File: config.mk
export PLATFORM = ihp-sg13g2
export DESIGN_NAME = deslocador_sequencial
export DESIGN_NICKNAME = d
export VERILOG_FILES = /design/src/rtl/mips_pkg.sv /design/src/rtl/passo_deslocamento.sv /design/src/rtl/deslocador_sequencial.sv
export SDC_FILE = /design/constraint.sdc
export NUM_CORES = 1
export LEC_CHECK = 0
export ABC_CLOCK_PERIOD_IN_PS = 3700
export BUFFER_PORTS_ARGS = -buffer_cell sg13g2_buf_2
export CAP_MARGIN = 20
export CORE_MARGIN = 20
export CORE_UTILIZATION = 60
export CTS_CLUSTER_DIAMETER = 100
export DETAILED_ROUTE_END_ITERATION = 7
export GPL_TIMING_DRIVEN = 0
export HOLD_SLACK_MARGIN = 0.1
export PLACE_DENSITY = 0.84
export SYNTH_ARGS = -nofsm -noshare
export SYNTH_HDL_FRONTEND = slang
export SYNTH_SLANG_ARGS = --single-unit
File: constraint.sdc
create_clock -name clk -period 3.7 [get_ports clk]
set_input_delay 0 -clock clk [delete_from_list [all_inputs] [get_ports clk]]
set_output_delay 0 -clock clk [all_outputs]
set_load 0.01 [all_outputs]
File: src/rtl/mips_pkg.sv
// Shared definitions for the execute-stage shift unit: operation encodings,
// sequencer states and the default datapath width.
package mips_pkg;

    localparam int LARGURA_PADRAO       = 32;
    localparam int LARGURA_SHAMT_PADRAO = 5;

    typedef enum logic [1:0] {
        OP_SRL = 2'b00,
        OP_SRA = 2'b01,
        OP_SLL = 2'b10,
        OP_ROR = 2'b11
    } operacao_e;

    typedef enum logic [1:0] {
        OCIOSO     = 2'b00,
        DESLOCANDO = 2'b01,
        CONCLUIDO  = 2'b10
    } estado_e;

endpackage

File: src/rtl/passo_deslocamento.sv
// One-bit shift/rotate step; the sequencer applies it once per clock.
module passo_deslocamento
    import mips_pkg::*;
#(
    parameter int LARGURA = LARGURA_PADRAO
) (
    input  logic [LARGURA-1:0] registrador_i,
    input  operacao_e          operacao_i,
    output logic [LARGURA-1:0] proximo_o
);

    always_comb begin
        proximo_o = registrador_i;
        case (operacao_i)
            OP_SRL:  proximo_o = {1'b0, registrador_i[LARGURA-1:1]};
            OP_SRA:  proximo_o = {registrador_i[LARGURA-1], registrador_i[LARGURA-1:1]};
            OP_SLL:  proximo_o = {registrador_i[LARGURA-2:0], 1'b0};
            OP_ROR:  proximo_o = {registrador_i[0], registrador_i[LARGURA-1:1]};
            default: proximo_o = registrador_i;
        endcase
    end

endmodule

File: src/rtl/deslocador_sequencial.sv
// Iterative shifter: one bit position per clock, start/ready handshake,
// result published only on completion.
//
// state      | meaning
// OCIOSO     | idle; accepts inicio (including the pronto cycle)
// DESLOCANDO | one step per edge until the latched count reaches zero
// CONCLUIDO  | final busy cycle; its exit edge publishes dado_out and pronto
module deslocador_sequencial
    import mips_pkg::*;
#(
    parameter int LARGURA       = LARGURA_PADRAO,
    parameter int LARGURA_SHAMT = LARGURA_SHAMT_PADRAO
) (
    input  logic                     clk,
    input  logic                     reset,
    input  logic                     inicio,
    input  logic [1:0]               operacao,
    input  logic [LARGURA_SHAMT-1:0] shamt,
    input  logic [LARGURA-1:0]       dado_in,
    output logic [LARGURA-1:0]       dado_out,
    output logic                     pronto,
    output logic                     ocupado
);

    localparam logic [LARGURA_SHAMT-1:0] CONT_UM = LARGURA_SHAMT'(1);

    estado_e                  estado_q, estado_d;
    operacao_e                op_q, op_d;
    logic [LARGURA-1:0]       reg_q, reg_d;
    logic [LARGURA-1:0]       dado_out_q, dado_out_d;
    logic [LARGURA_SHAMT-1:0] cont_q, cont_d;
    logic                     pronto_q, pronto_d;
    logic [LARGURA-1:0]       passo;

    passo_deslocamento #(
        .LARGURA (LARGURA)
    ) u_passo (
        .registrador_i (reg_q),
        .operacao_i    (op_q),
        .proximo_o     (passo)
    );

    always_ff @(posedge clk or posedge reset) begin
        if (reset) begin
            estado_q   <= OCIOSO;
            op_q       <= OP_SRL;
            reg_q      <= '0;
            dado_out_q <= '0;
            cont_q     <= '0;
            pronto_q   <= 1'b0;
        end else begin
            estado_q   <= estado_d;
            op_q       <= op_d;
            reg_q      <= reg_d;
            dado_out_q <= dado_out_d;
            cont_q     <= cont_d;
            pronto_q   <= pronto_d;
        end
    end

    always_comb begin
        estado_d   = estado_q;
        op_d       = op_q;
        reg_d      = reg_q;
        dado_out_d = dado_out_q;
        cont_d     = cont_q;
        pronto_d   = 1'b0;
        case (estado_q)
            OCIOSO: begin
                if (inicio) begin
                    reg_d    = dado_in;
                    op_d     = operacao_e'(operacao);
                    cont_d   = shamt;
                    estado_d = (shamt != '0) ? DESLOCANDO : CONCLUIDO;
                end
            end
            DESLOCANDO: begin
                reg_d  = passo;
                cont_d = cont_q - CONT_UM;
                if (cont_q == CONT_UM) begin
                    estado_d = CONCLUIDO;
                end
            end
            CONCLUIDO: begin
                dado_out_d = reg_q;
                pronto_d   = 1'b1;
                estado_d   = OCIOSO;
            end
            default: estado_d = OCIOSO;
        endcase
    end

    // pronto is only raised on the edge back to OCIOSO, so it can never overlap ocupado
    always_comb begin
        dado_out = dado_out_q;
        pronto   = pronto_q;
        ocupado  = (estado_q != OCIOSO);
    end

endmodule

==> results.ini, run 1 <==
[critical_path]
worst-path-buf-inv = 3
worst-setup-path-type = reg2reg
rrSetupSlack_ns = 2.16
crit_chain = inv_2 > nand3_1 > nor2_1 > dlygate4sd3_1 > a221oi_1 > dlygate4sd3_1
critPathCapture = cont_q[1]$_DFFE_PP0P_
crit_required_ns = 3.91
cp-start-kind = register
cp_top_family = buffers and inverters
end_kind = register
cp_common_cell = dlygate4sd3_1
r2r_end = cont_q[1]$_DFFE_PP0P_
cp_num_cells = 6
reg2reg_from = estado_q[1]$_DFFE_PP0P_
r2r_cells = 6
worstPathArrival_ns = 1.76
critPathSlowestCell = dlygate4sd3_1
critPathLaunch = estado_q[1]$_DFFE_PP0P_
critPathMaxFanout = 8
cpPeakStageDelay_ns = 0.40

[place]
gp_congestion = 0.533
numPortBuffers = 75
place_area_sq_mm = 0.00750
dp_hpwl_mm = 10.3

[min_path]
min_path_type = in2reg

[sta]
tightest_slew_ns = 0.252
rsz0062_at_grt = no
slew_viol_final = 0
period_minus_slack_ns = 1.54
finalClockSkew_ns = 0.00526
post-route-period-util = 0.417
hold_violations = 0
setup_violations = 0
drv_fanout = 1
relSlewSlack = 0.899
fmax_mhz = 647
fin_setup_tns_ns = 0

[floorplanning]
dieWidth_microns = 145
nWellTaps = 0
dieArea_sq_mm = 0.0209
initial_core_util = 0.642
design.portCount = 76
core.rowCount = 26
fp.coreArea_sq_mm = 0.0102
dieHeight_microns = 145

[synth]
ys_ff_latch = 74
syn_area_sq_mm = 0.00658
syn_area_per_cell_sq_um = 21.2
yosysWarnings = 1
synth_flop_cell = dfrbpq_1
syn_inst = 310
synth_nets = 352
synth_seq_area_share = 0.551
ys_types = 27

[final_layout]
final_area_sq_mm = 0.00867
n_antenna_cell = 0
num-nets-final = 525
final_common_cell = buf_2
num-fill-cells = 337
final_cell_mix = buf_2 (79), dfrbpq_1 (74), mux2_1 (64)
drive_above_1_share = 0.238
syn_to_final_growth_pct = 31.9

[routing]
drt.antenna.violating_nets = 0
drt_wl_total_mm = 14.3
metal2_length_mm = 7.81
metal4_length_microns = 676
via_per_inst = 6.31
drc_errors = 0
metal3WireLength_mm = 5.77
drt_pass1_iterations = 4
initialDrtViolationCount = 217
vias = 3074
routedWlPerCell_microns = 29.3

[clock_tree]
clk_pin_slew_ns = 0.03
cts_setup_buffers = 0
root_buffer = buf_4
cts_hold_buf = 46
ctsResizeCount = 0
clk_latency_ns = 0.33
cts_num_sinks = 74
clk_path_buf_depth = 2
cts_max_level = 4
cts_buffers = 17
cts_tree = built

[power]
p_leak_nw = 182
power_density_mw_per_mm2 = 396
power_w = 0.00344
ir_drop_uv = 3970

[run]
max_cap_violations = 0

[status]
violations = max-fanout violations
status = finished, violations left

[global_route]
grt_pass1_wl_mm = 22.0
grt_overflow_total = 0
antenna_found_initial = 0
grt_pass1_vias = 3110
grt_util_all_layers = 0.0932
grt_max_degree = 17

## final cells by class
type                            instances  area, sq um  share of cell area
Sequential cell                        74         3630               0.418
Multi-Input combinational cell        206         2490               0.287
Timing Repair Buffer                  154         1670               0.193
Buffer                                 22          403              0.0465
Clock buffer                           17          392              0.0452
Inverter                                8         58.1             0.00670
Clock inverter                          6         32.7             0.00377
## how the worst min path moves through the flow
stage                      from                    end  slack (ns)  cells past startpoint
floorplan              shamt[1]  cont_q[1]$_DFFE_PP0P_        0.12                      2
global route         dado_in[8]   reg_q[8]$_DFFE_PP0P_        0.27                      4
finish               dado_in[6]   reg_q[6]$_DFFE_PP0P_        0.28                      4
global placement    operacao[1]    op_q[1]$_DFFE_PP0P_        0.19                      2
CTS                    shamt[4]  cont_q[4]$_DFFE_PP0P_        0.26                      4
detailed placement  operacao[1]    op_q[1]$_DFFE_PP0P_        0.19                      2
## synth_stat cells, types with 4 or more instances
cell	number	area share
o21ai_1	9	0.012
nand3_1	5	0.0069
a22oi_1	35	0.058
nor2_1	34	0.038
buf_2	4	0.0055
dfrbpq_1	74	0.55
nand2b_1	4	0.0055
mux2_1	64	0.18
inv_1	6	0.0050
a21oi_1	36	0.050
buf_8	14	0.050
## worst min-delay path, delay by kind of cell
kind | cells | cell delay (ns)
buffers and inverters | 2 | 0.42
AO/OA/AOI/OAI | 2 | 0.13
## where the power goes
group	switching (W)	internal (W)
Sequential	0.000201	0.00161
Clock	0.000215	0.000330
Combinational	0.000447	0.000631
## flip-flops by register name, summed over array words and instances, names as in the netlist
signal    cells
cont_q        5
dado_out     32
op_q          2
reg_q        32
pronto        1
estado_q      2
## per-layer routing
layer / vias to the layer above / track usage / part of all wire
Metal1: 1539 / - / -
Metal2: 1430 / 0.253 / 0.55
Metal3: 105 / 0.134 / 0.40
Metal5: - / 0 / 0
Metal4: 0 / 0 / 0.047
## logic make-up after synthesis
logic type,count (synthesis),share of synthesized area
compound gates,82,0.124
buf+inv,30,0.0701
flops,74,0.551
mux,65,0.180
simple gates,59,0.0745
## stage by stage
step / util / worst slack (ns) / hold WS (ns) / cells
floorplan: - / 2.20 / 0.119 / 310
global placement: 0.709 / 1.69 / 0.193 / 385
detailed placement: 0.732 / 2.30 / 0.193 / 418
CTS: 0.847 / 2.15 / 0.257 / 487
global route: 0.847 / 2.08 / 0.266 / 487
finish: 0.847 / 2.16 / 0.280 / 487
(Power assumes the default switching activity.)
==> run 2: changes to the inputs <==
--- a/config.mk
+++ b/config.mk
@@ -5,16 +5,17 @@
 export SDC_FILE = /design/constraint.sdc
 export NUM_CORES = 1
 export LEC_CHECK = 0
-export ABC_CLOCK_PERIOD_IN_PS = 3700
+export ABC_AREA = 1
+export ABC_CLOCK_PERIOD_IN_PS = 1600
 export BUFFER_PORTS_ARGS = -buffer_cell sg13g2_buf_2
 export CAP_MARGIN = 20
 export CORE_MARGIN = 20
-export CORE_UTILIZATION = 60
+export CORE_UTILIZATION = 57
 export CTS_CLUSTER_DIAMETER = 100
 export DETAILED_ROUTE_END_ITERATION = 7
 export GPL_TIMING_DRIVEN = 0
 export HOLD_SLACK_MARGIN = 0.1
-export PLACE_DENSITY = 0.84
+export PLACE_DENSITY = 0.78
 export SYNTH_ARGS = -nofsm -noshare
 export SYNTH_HDL_FRONTEND = slang
 export SYNTH_SLANG_ARGS = --single-unit
==> constraint.sdc (replaced) <==
create_clock -name clk -period 1.6 [get_ports clk]
set_input_delay 0 -clock clk [delete_from_list [all_inputs] [get_ports clk]]
set_output_delay 0 -clock clk [all_outputs]
set_load 0.01 [all_outputs]
==> run 2 against run 1 <==
  * The flow still finishes with violations (max-fanout violations)
  * Sequential power rose by 120%
  * Non-clock buffer count rose by 13
  * Count of clock-buffer cells in the layout did not move
  * Core utilization fell by 8.1 points
  * Critical path type unchanged
==> results.ini, run 2 <==
[status]
status = finished, violations left  ; unchanged
violations = max-fanout violations  ; unchanged

[global_route]
antenna_found_initial = 0  ; unchanged
grt_max_degree = 17  ; unchanged
grt_pass1_wl_mm = 24.9  ; was 22.0 mm
grt_overflow_total = 0  ; unchanged
grt_util_all_layers = 0.0922  ; was 0.0932
grt_pass1_vias = 3824  ; was 3110

[critical_path]
crit_required_ns = 1.81  ; was 3.91 ns
reg2reg_from = estado_q[0]$_DFFE_PP0P_  ; was estado_q[1]$_DFFE_PP0P_
cp_top_family = buffers and inverters  ; unchanged
critPathCapture = reg_q[6]$_DFFE_PP0P_  ; was cont_q[1]$_DFFE_PP0P_
cp_num_cells = 7  ; was 6
rrSetupSlack_ns = 0.15  ; was 2.16 ns
critPathLaunch = estado_q[0]$_DFFE_PP0P_  ; was estado_q[1]$_DFFE_PP0P_
cp-start-kind = register  ; unchanged
worstPathArrival_ns = 1.66  ; was 1.76 ns
end_kind = register  ; unchanged
critPathSlowestCell = buf_1  ; was dlygate4sd3_1
worst-path-buf-inv = 4  ; was 3
r2r_cells = 7  ; was 6
crit_chain = o21ai_1 > buf_8 > buf_1 > buf_16 > buf_1 > a21oi_2 > a21oi_2  ; was inv_2 > nand3_1 > nor2_1 > dlygate4sd3_1 > a221oi_1 > dlygate4sd3_1
critPathMaxFanout = 8  ; unchanged
cpPeakStageDelay_ns = 0.28  ; was 0.40 ns
worst-setup-path-type = reg2reg  ; unchanged
r2r_end = reg_q[6]$_DFFE_PP0P_  ; was cont_q[1]$_DFFE_PP0P_

[sta]
rsz0062_at_grt = no  ; unchanged
tightest_slew_ns = 0.333  ; was 0.252 ns
setup_violations = 0  ; unchanged
period_minus_slack_ns = 1.45  ; was 1.54 ns
drv_fanout = 1  ; unchanged
holdWs_ns = 0.135  ; was 0.280 ns
finalClockSkew_ns = 0.00541  ; was 0.00526 ns
fmax_mhz = 690  ; was 647 MHz
relSlewSlack = 0.867  ; was 0.899
post-route-period-util = 0.906  ; was 0.417
hold_violations = 0  ; unchanged
slew_viol_final = 0  ; unchanged

[place]
numPortBuffers = 75  ; unchanged
dp_hpwl_mm = 11.8  ; was 10.3 mm
gp_congestion = 0.501  ; was 0.533

[routing]
drt_pass1_iterations = 4  ; unchanged
routedWlPerCell_microns = 24.2  ; was 29.3 microns
via_per_inst = 5.72  ; was 6.31
drt.antenna.violating_nets = 0  ; unchanged
vias = 3711  ; was 3074
initialDrtViolationCount = 224  ; was 217
drt_wl_total_mm = 15.7  ; was 14.3 mm
drc_errors = 0  ; unchanged

[synth]
yosysMostFrequentCell = nand2_1  ; was dfrbpq_1
synth_top_area_share = 0.484  ; was 0.551
ys_types = 19  ; was 27
ys_ff_latch = 74  ; unchanged
synth_nets = 508  ; was 352
syn_area_per_cell_sq_um = 16.1  ; was 21.2 sq um
yosys-top-cells-area = dfrbpq_1 (48%), a21oi_2 (11%), nand2_1 (8.9%), nor2_1 (7.4%), a21oi_1 (5.8%)  ; was dfrbpq_1 (55%), mux2_1 (18%), a22oi_1 (5.8%), buf_8 (5.0%), a21oi_1 (5.0%)
ys_top_cells_by_count = nand2_1 (92), nor2_1 (76), dfrbpq_1 (74), a21oi_2 (55), a21oi_1 (48)  ; was dfrbpq_1 (74), mux2_1 (64), a21oi_1 (36), a22oi_1 (35), nor2_1 (34)
synth_top_cell_by_area = dfrbpq_1  ; unchanged
synth_seq_area_share = 0.484  ; was 0.551
syn_inst = 466  ; was 310
yosysWarnings = 1  ; unchanged
syn_area_sq_mm = 0.00748  ; was 0.00658 sq mm
synth_flop_cell = dfrbpq_1  ; unchanged

[floorplanning]
fp.coreArea_sq_mm = 0.0125  ; was 0.0102 sq mm
dieWidth_microns = 155  ; was 145 microns
nWellTaps = 0  ; unchanged
design.portCount = 76  ; unchanged
dieHeight_microns = 155  ; was 145 microns
initial_core_util = 0.598  ; was 0.642
core.rowCount = 29  ; was 26
dieArea_sq_mm = 0.0239  ; was 0.0209 sq mm

[clock_tree]
cts_buffers = 17  ; unchanged
clk_latency_ns = 0.33  ; about the same
clk_path_buf_depth = 2  ; unchanged
cts_tree = built  ; unchanged
cts_max_level = 4  ; unchanged
root_buffer = buf_4  ; unchanged
cts_num_sinks = 74  ; unchanged
clk_pin_slew_ns = 0.03  ; about the same

[final_layout]
syn_to_final_growth_pct = 28.2  ; was 31.9%
n_antenna_cell = 0  ; unchanged
final_cell_mix = nand2_1 (92), buf_2 (80), nor2_1 (76)  ; was buf_2 (79), dfrbpq_1 (74), mux2_1 (64)
drive_above_1_share = 0.287  ; was 0.238
num-nets-final = 687  ; was 525
fin_util = 0.766  ; was 0.847
final_common_cell = nand2_1  ; was buf_2

[power]
power_w = 0.00898  ; was 0.00344 W
power_density_mw_per_mm2 = 935  ; was 396 mW/mm^2
ir_drop_uv = 13100  ; was 3970 uV
p_leak_nw = 266  ; was 182 nW

[run]
max_cap_violations = 0  ; unchanged

[min_path]
min_path_type = in2async  ; was in2reg

run 2: metal layers:
layer	track usage	up-vias	wire, microns
Metal1	-	1918	-
Metal4	0.000579	3	590
Metal3	0.137	97	6760
Metal2	0.245	1693	8370
Metal5	0	-	15
run 2: stage by stage:
stage	std cells	setup slack (ns)	area, sq um	setup TNS, ns
2_1_floorplan	466	0.104	7480	0
3_5_place_dp	582	0.162	8460	0
6_report	649	0.151	9600	0
5_1_grt	649	0.0519	9600	0
4_1_cts	647	0.114	9570	0
3_3_place_gp	541	-0.464	8160	-33.54
run 2: worst min-delay path by stage:
stage,startpoint,slack [ns],end,cells after the start
after floorplan,operacao[0],0.11,op_q[0]$_DFFE_PP0P_,2
after global placement,operacao[1],0.19,op_q[1]$_DFFE_PP0P_,3
after detailed placement,operacao[0],0.19,op_q[0]$_DFFE_PP0P_,3
after CTS,reset,0.14,reg_q[3]$_DFFE_PP0P_,4
after global routing,reset,0.16,reg_q[3]$_DFFE_PP0P_,4
final,reset,0.13,reg_q[3]$_DFFE_PP0P_,4
run 2: logic make-up after synthesis:
family / after synthesis / synth area share
and+or+nand+nor: 216 / 0.222
AOI/OAI and AO/OA: 104 / 0.166
DFF: 74 / 0.484
buffers and inverters: 72 / 0.128
run 2: repair_timing:
item                                   CTS  global route
setup buffers                            0             2
setup endpoints to repair                0             1
resized for setup                        0             1
endpoints found under the hold margin   41             0
hold buffers                            42             0
run 2: area by class of cell:
cell class,count,area (sq um)
plain buffers,29,702
flip-flops and latches,74,3630
repair buffers,160,1690
inverters,43,252
multi-input cells,320,2900
fillers,527,2930
clock buffers,17,392
clock inverters,6,32.7
run 2: report_power, final:
part / internal, W / switching, W
Sequential: 0.00369 / 0.000307
Clock: 0.000764 / 0.000496
Combinational: 0.00173 / 0.00200
run 2: worst min-delay path, delay by kind of cell:
| kind | cells | cell delay (ns) |
|---|---|---|
| buf+inv | 4 | 0.35 |
==> run 3: changes to the inputs <==
--- a/config.mk
+++ b/config.mk
@@ -15,7 +15,7 @@
 export DETAILED_ROUTE_END_ITERATION = 7
 export GPL_TIMING_DRIVEN = 0
 export HOLD_SLACK_MARGIN = 0.1
-export PLACE_DENSITY = 0.78
+export PLACE_DENSITY_LB_ADDON = 0.05
 export SYNTH_ARGS = -nofsm -noshare
 export SYNTH_HDL_FRONTEND = slang
 export SYNTH_SLANG_ARGS = --single-unit
==> run 3 against run 2 <==
  * The flow still finishes with violations (max-fanout violations)
  * Routed wire length up 1.2%
  * Critical path depth unchanged
  * Power up 0.45%
  * Clock skew down 0.0031 ns
  * Via count grew 1.2%
  * Largest power group unchanged
  * Sequential cell count is the same
==> results.ini, run 3 (synthesis gave the netlist of run 2 again) <==
[sta]
tightest_slew_ns = 0.300  ; was 0.333 ns
post-route-period-util = 0.947  ; was 0.906
drv_fanout = 1  ; unchanged
hold_violations = 0  ; unchanged
period_minus_slack_ns = 1.52  ; was 1.45 ns
setup_violations = 0  ; unchanged
finalClockSkew_ns = 0.00235  ; was 0.00541 ns
fmax_mhz = 660  ; was 690 MHz
rsz0062_at_grt = no  ; unchanged
slew_viol_final = 0  ; unchanged
fin_setup_tns_ns = 0  ; unchanged
relSlewSlack = 0.881  ; was 0.867

[min_path]
hold_end = reg_q[0]$_DFFE_PP0P_
whs_path_depth = 4
hold_start = dado_in[0]
min_path_type = in2reg  ; was in2async

[power]
switchingPower_w = 0.00284  ; was 0.00280 W
power_density_mw_per_mm2 = 939  ; was 935 mW/mm^2
internal_power_w = 0.00618  ; about the same
power_w = 0.00902  ; was 0.00898 W
comb_power_share = 0.416  ; was 0.415
power.share.sequential = 0.443  ; was 0.445
ir_drop_uv = 19600  ; was 13100 uV
p_clk_frac = 0.141  ; was 0.140
switching_share = 0.315  ; was 0.312
p_leak_nw = 268  ; was 266 nW

[floorplanning]
fp.coreArea_sq_mm = 0.0125  ; unchanged
core.rowCount = 29  ; unchanged
initial_core_util = 0.598  ; unchanged
dieWidth_microns = 155  ; unchanged
design.portCount = 76  ; unchanged
dieArea_sq_mm = 0.0239  ; unchanged
nWellTaps = 0  ; unchanged
dieHeight_microns = 155  ; unchanged

[final_layout]
syn_to_final_growth_pct = 28.4  ; was 28.2%
final_area_sq_mm = 0.00961  ; was 0.00960 sq mm
num-nets-final = 687  ; unchanged
drive_above_1_share = 0.285  ; was 0.287
n_antenna_cell = 0  ; unchanged
final_cell_mix = nand2_1 (92), buf_2 (80), nor2_1 (76)  ; unchanged
fin_util = 0.767  ; was 0.766
final_common_cell = nand2_1  ; unchanged
num-fill-cells = 535  ; was 527

[routing]
drt.antenna.violating_nets = 0  ; unchanged
metal4_length_microns = 520  ; was 590 microns
metal3WireLength_mm = 6.82  ; was 6.76 mm
initialDrtViolationCount = 176  ; was 224
drc_errors = 0  ; unchanged
drt_pass1_iterations = 4  ; unchanged
drt_wl_total_mm = 15.9  ; was 15.7 mm
metal2_length_mm = 8.57  ; was 8.37 mm
vias = 3756  ; was 3711
routedWlPerCell_microns = 24.5  ; was 24.2 microns
via_per_inst = 5.79  ; was 5.72

[place]
place_area_sq_mm = 0.00846  ; unchanged
dp_hpwl_mm = 12.1  ; was 11.8 mm
numPortBuffers = 75  ; unchanged
gp_congestion = 0.504  ; was 0.501

[critical_path]
cpPeakStageDelay_ns = 0.40  ; was 0.28 ns
worst-setup-path-type = reg2reg  ; unchanged
r2r_cells = 7  ; unchanged
worst-path-buf-inv = 4  ; unchanged
crit_required_ns = 1.81  ; about the same
crit_chain = inv_4 > buf_8 > buf_1 > nand3_1 > nor2_1 > dlygate4sd3_1 > a21oi_1  ; was o21ai_1 > buf_8 > buf_1 > buf_16 > buf_1 > a21oi_2 > a21oi_2
critPathSlowestCell = dlygate4sd3_1  ; was buf_1
end_kind = register  ; unchanged
cp-start-kind = register  ; unchanged
reg2reg_from = estado_q[0]$_DFFE_PP0P_  ; unchanged
critPathMaxFanout = 8  ; unchanged
worstPathArrival_ns = 1.72  ; was 1.66 ns
rrSetupSlack_ns = 0.08  ; was 0.15 ns
cp_top_family = buffers and inverters  ; unchanged
r2r_end = op_q[1]$_DFFE_PP0P_  ; was reg_q[6]$_DFFE_PP0P_

[clock_tree]
cts_max_level = 4  ; unchanged
cts_buffers = 17  ; unchanged
root_buffer = buf_4  ; unchanged
cts_num_sinks = 74  ; unchanged
cts_tree = built  ; unchanged
clk_pin_slew_ns = 0.03  ; about the same
clk_path_buf_depth = 2  ; unchanged
clk_latency_ns = 0.33  ; about the same

[status]
status = finished, violations left  ; unchanged
violations = max-fanout violations  ; unchanged

[global_route]
antenna_found_initial = 0  ; unchanged
grt_max_degree = 17  ; unchanged
grt_pass1_vias = 3866  ; was 3824
grt_pass1_wl_mm = 25.3  ; was 24.9 mm
grt_overflow_total = 0  ; unchanged
grt_util_all_layers = 0.0936  ; was 0.0922

[run]
max_cap_violations = 0  ; unchanged

## run 3: changes by cell type in the layout (fill, tap and decap cells not counted)
cell,before,now
dlygate4sd3_1,42,44
buf_1,41,40
buf_4,8,7
## run 3: worst max-delay path by stage
stage / start / end / slack [ns] / cells after the start
3_3_place_gp: reset / cont_q[3]$_DFFE_PP0P_ / -0.44 / 2
5_1_grt: estado_q[0]$_DFFE_PP0P_ / op_q[1]$_DFFE_PP0P_ / 0.01 / 7
3_5_place_dp: estado_q[1]$_DFFE_PP0P_ / reg_q[14]$_DFFE_PP0P_ / 0.10 / 8
6_report: estado_q[0]$_DFFE_PP0P_ / op_q[1]$_DFFE_PP0P_ / 0.08 / 7
4_1_cts: estado_q[1]$_DFFE_PP0P_ / reg_q[14]$_DFFE_PP0P_ / 0.08 / 8
2_1_floorplan: reset / cont_q[0]$_DFFE_PP0P_ / 0.10 / 1
## run 3: per-layer routing
metal / up-vias / track usage / share of wire
Metal5: - / 0 / 0
Metal4: 0 / 0 / 0.033
Metal3: 99 / 0.142 / 0.43
Metal2: 1731 / 0.246 / 0.54
Metal1: 1926 / - / -
## run 3: worst reg2reg max path, stage delays in order (launching register included)
cell           delay [ns]
dfrbpq_1             0.22
inv_4                0.05
buf_8                0.07
buf_1                0.23
nand3_1              0.26
nor2_1               0.12
dlygate4sd3_1        0.40
a21oi_1              0.04
## run 3: layout make-up
cell class	instances	area [sq um]	share of cell area
Clock buffer	17	392	0.0408
Buffer	29	702	0.0731
Clock inverter	6	32.7	0.00340
Multi-Input combinational cell	320	2900	0.302
Inverter	43	252	0.0263
Sequential cell	74	3630	0.377
Timing Repair Buffer	160	1700	0.177
## run 3: what timing repair did
action                                  4_1_cts  5_1_grt
endpoints found under the setup margin        0        5
hold buffers                                 44        0
setup buffers                                 0        0
hold endpoints to repair                     44        0
resized for setup                             0        1
## run 3: power by group through the flow
stage | combinational [W] | sequential (W) | clock [W]
global route | 0.00413 | 0.00405 | 0.00136
finish | 0.00375 | 0.00399 | 0.00127
global placement | 0.00339 | 0.00401 | 0
floorplan | 0.00253 | 0.00403 | 0
CTS | 0.00375 | 0.00399 | 0.00129
detailed placement | 0.00365 | 0.00401 | 0
## run 3: stage by stage
step | cells | setup WS, ns | hold slack, ns
2_1_floorplan | 466 | 0.104 | 0.114
3_3_place_gp | 541 | -0.441 | 0.176
3_5_place_dp | 582 | 0.104 | 0.183
4_1_cts | 649 | 0.0825 | 0.232
5_1_grt | 649 | 0.0150 | 0.231
6_report | 649 | 0.0842 | 0.254
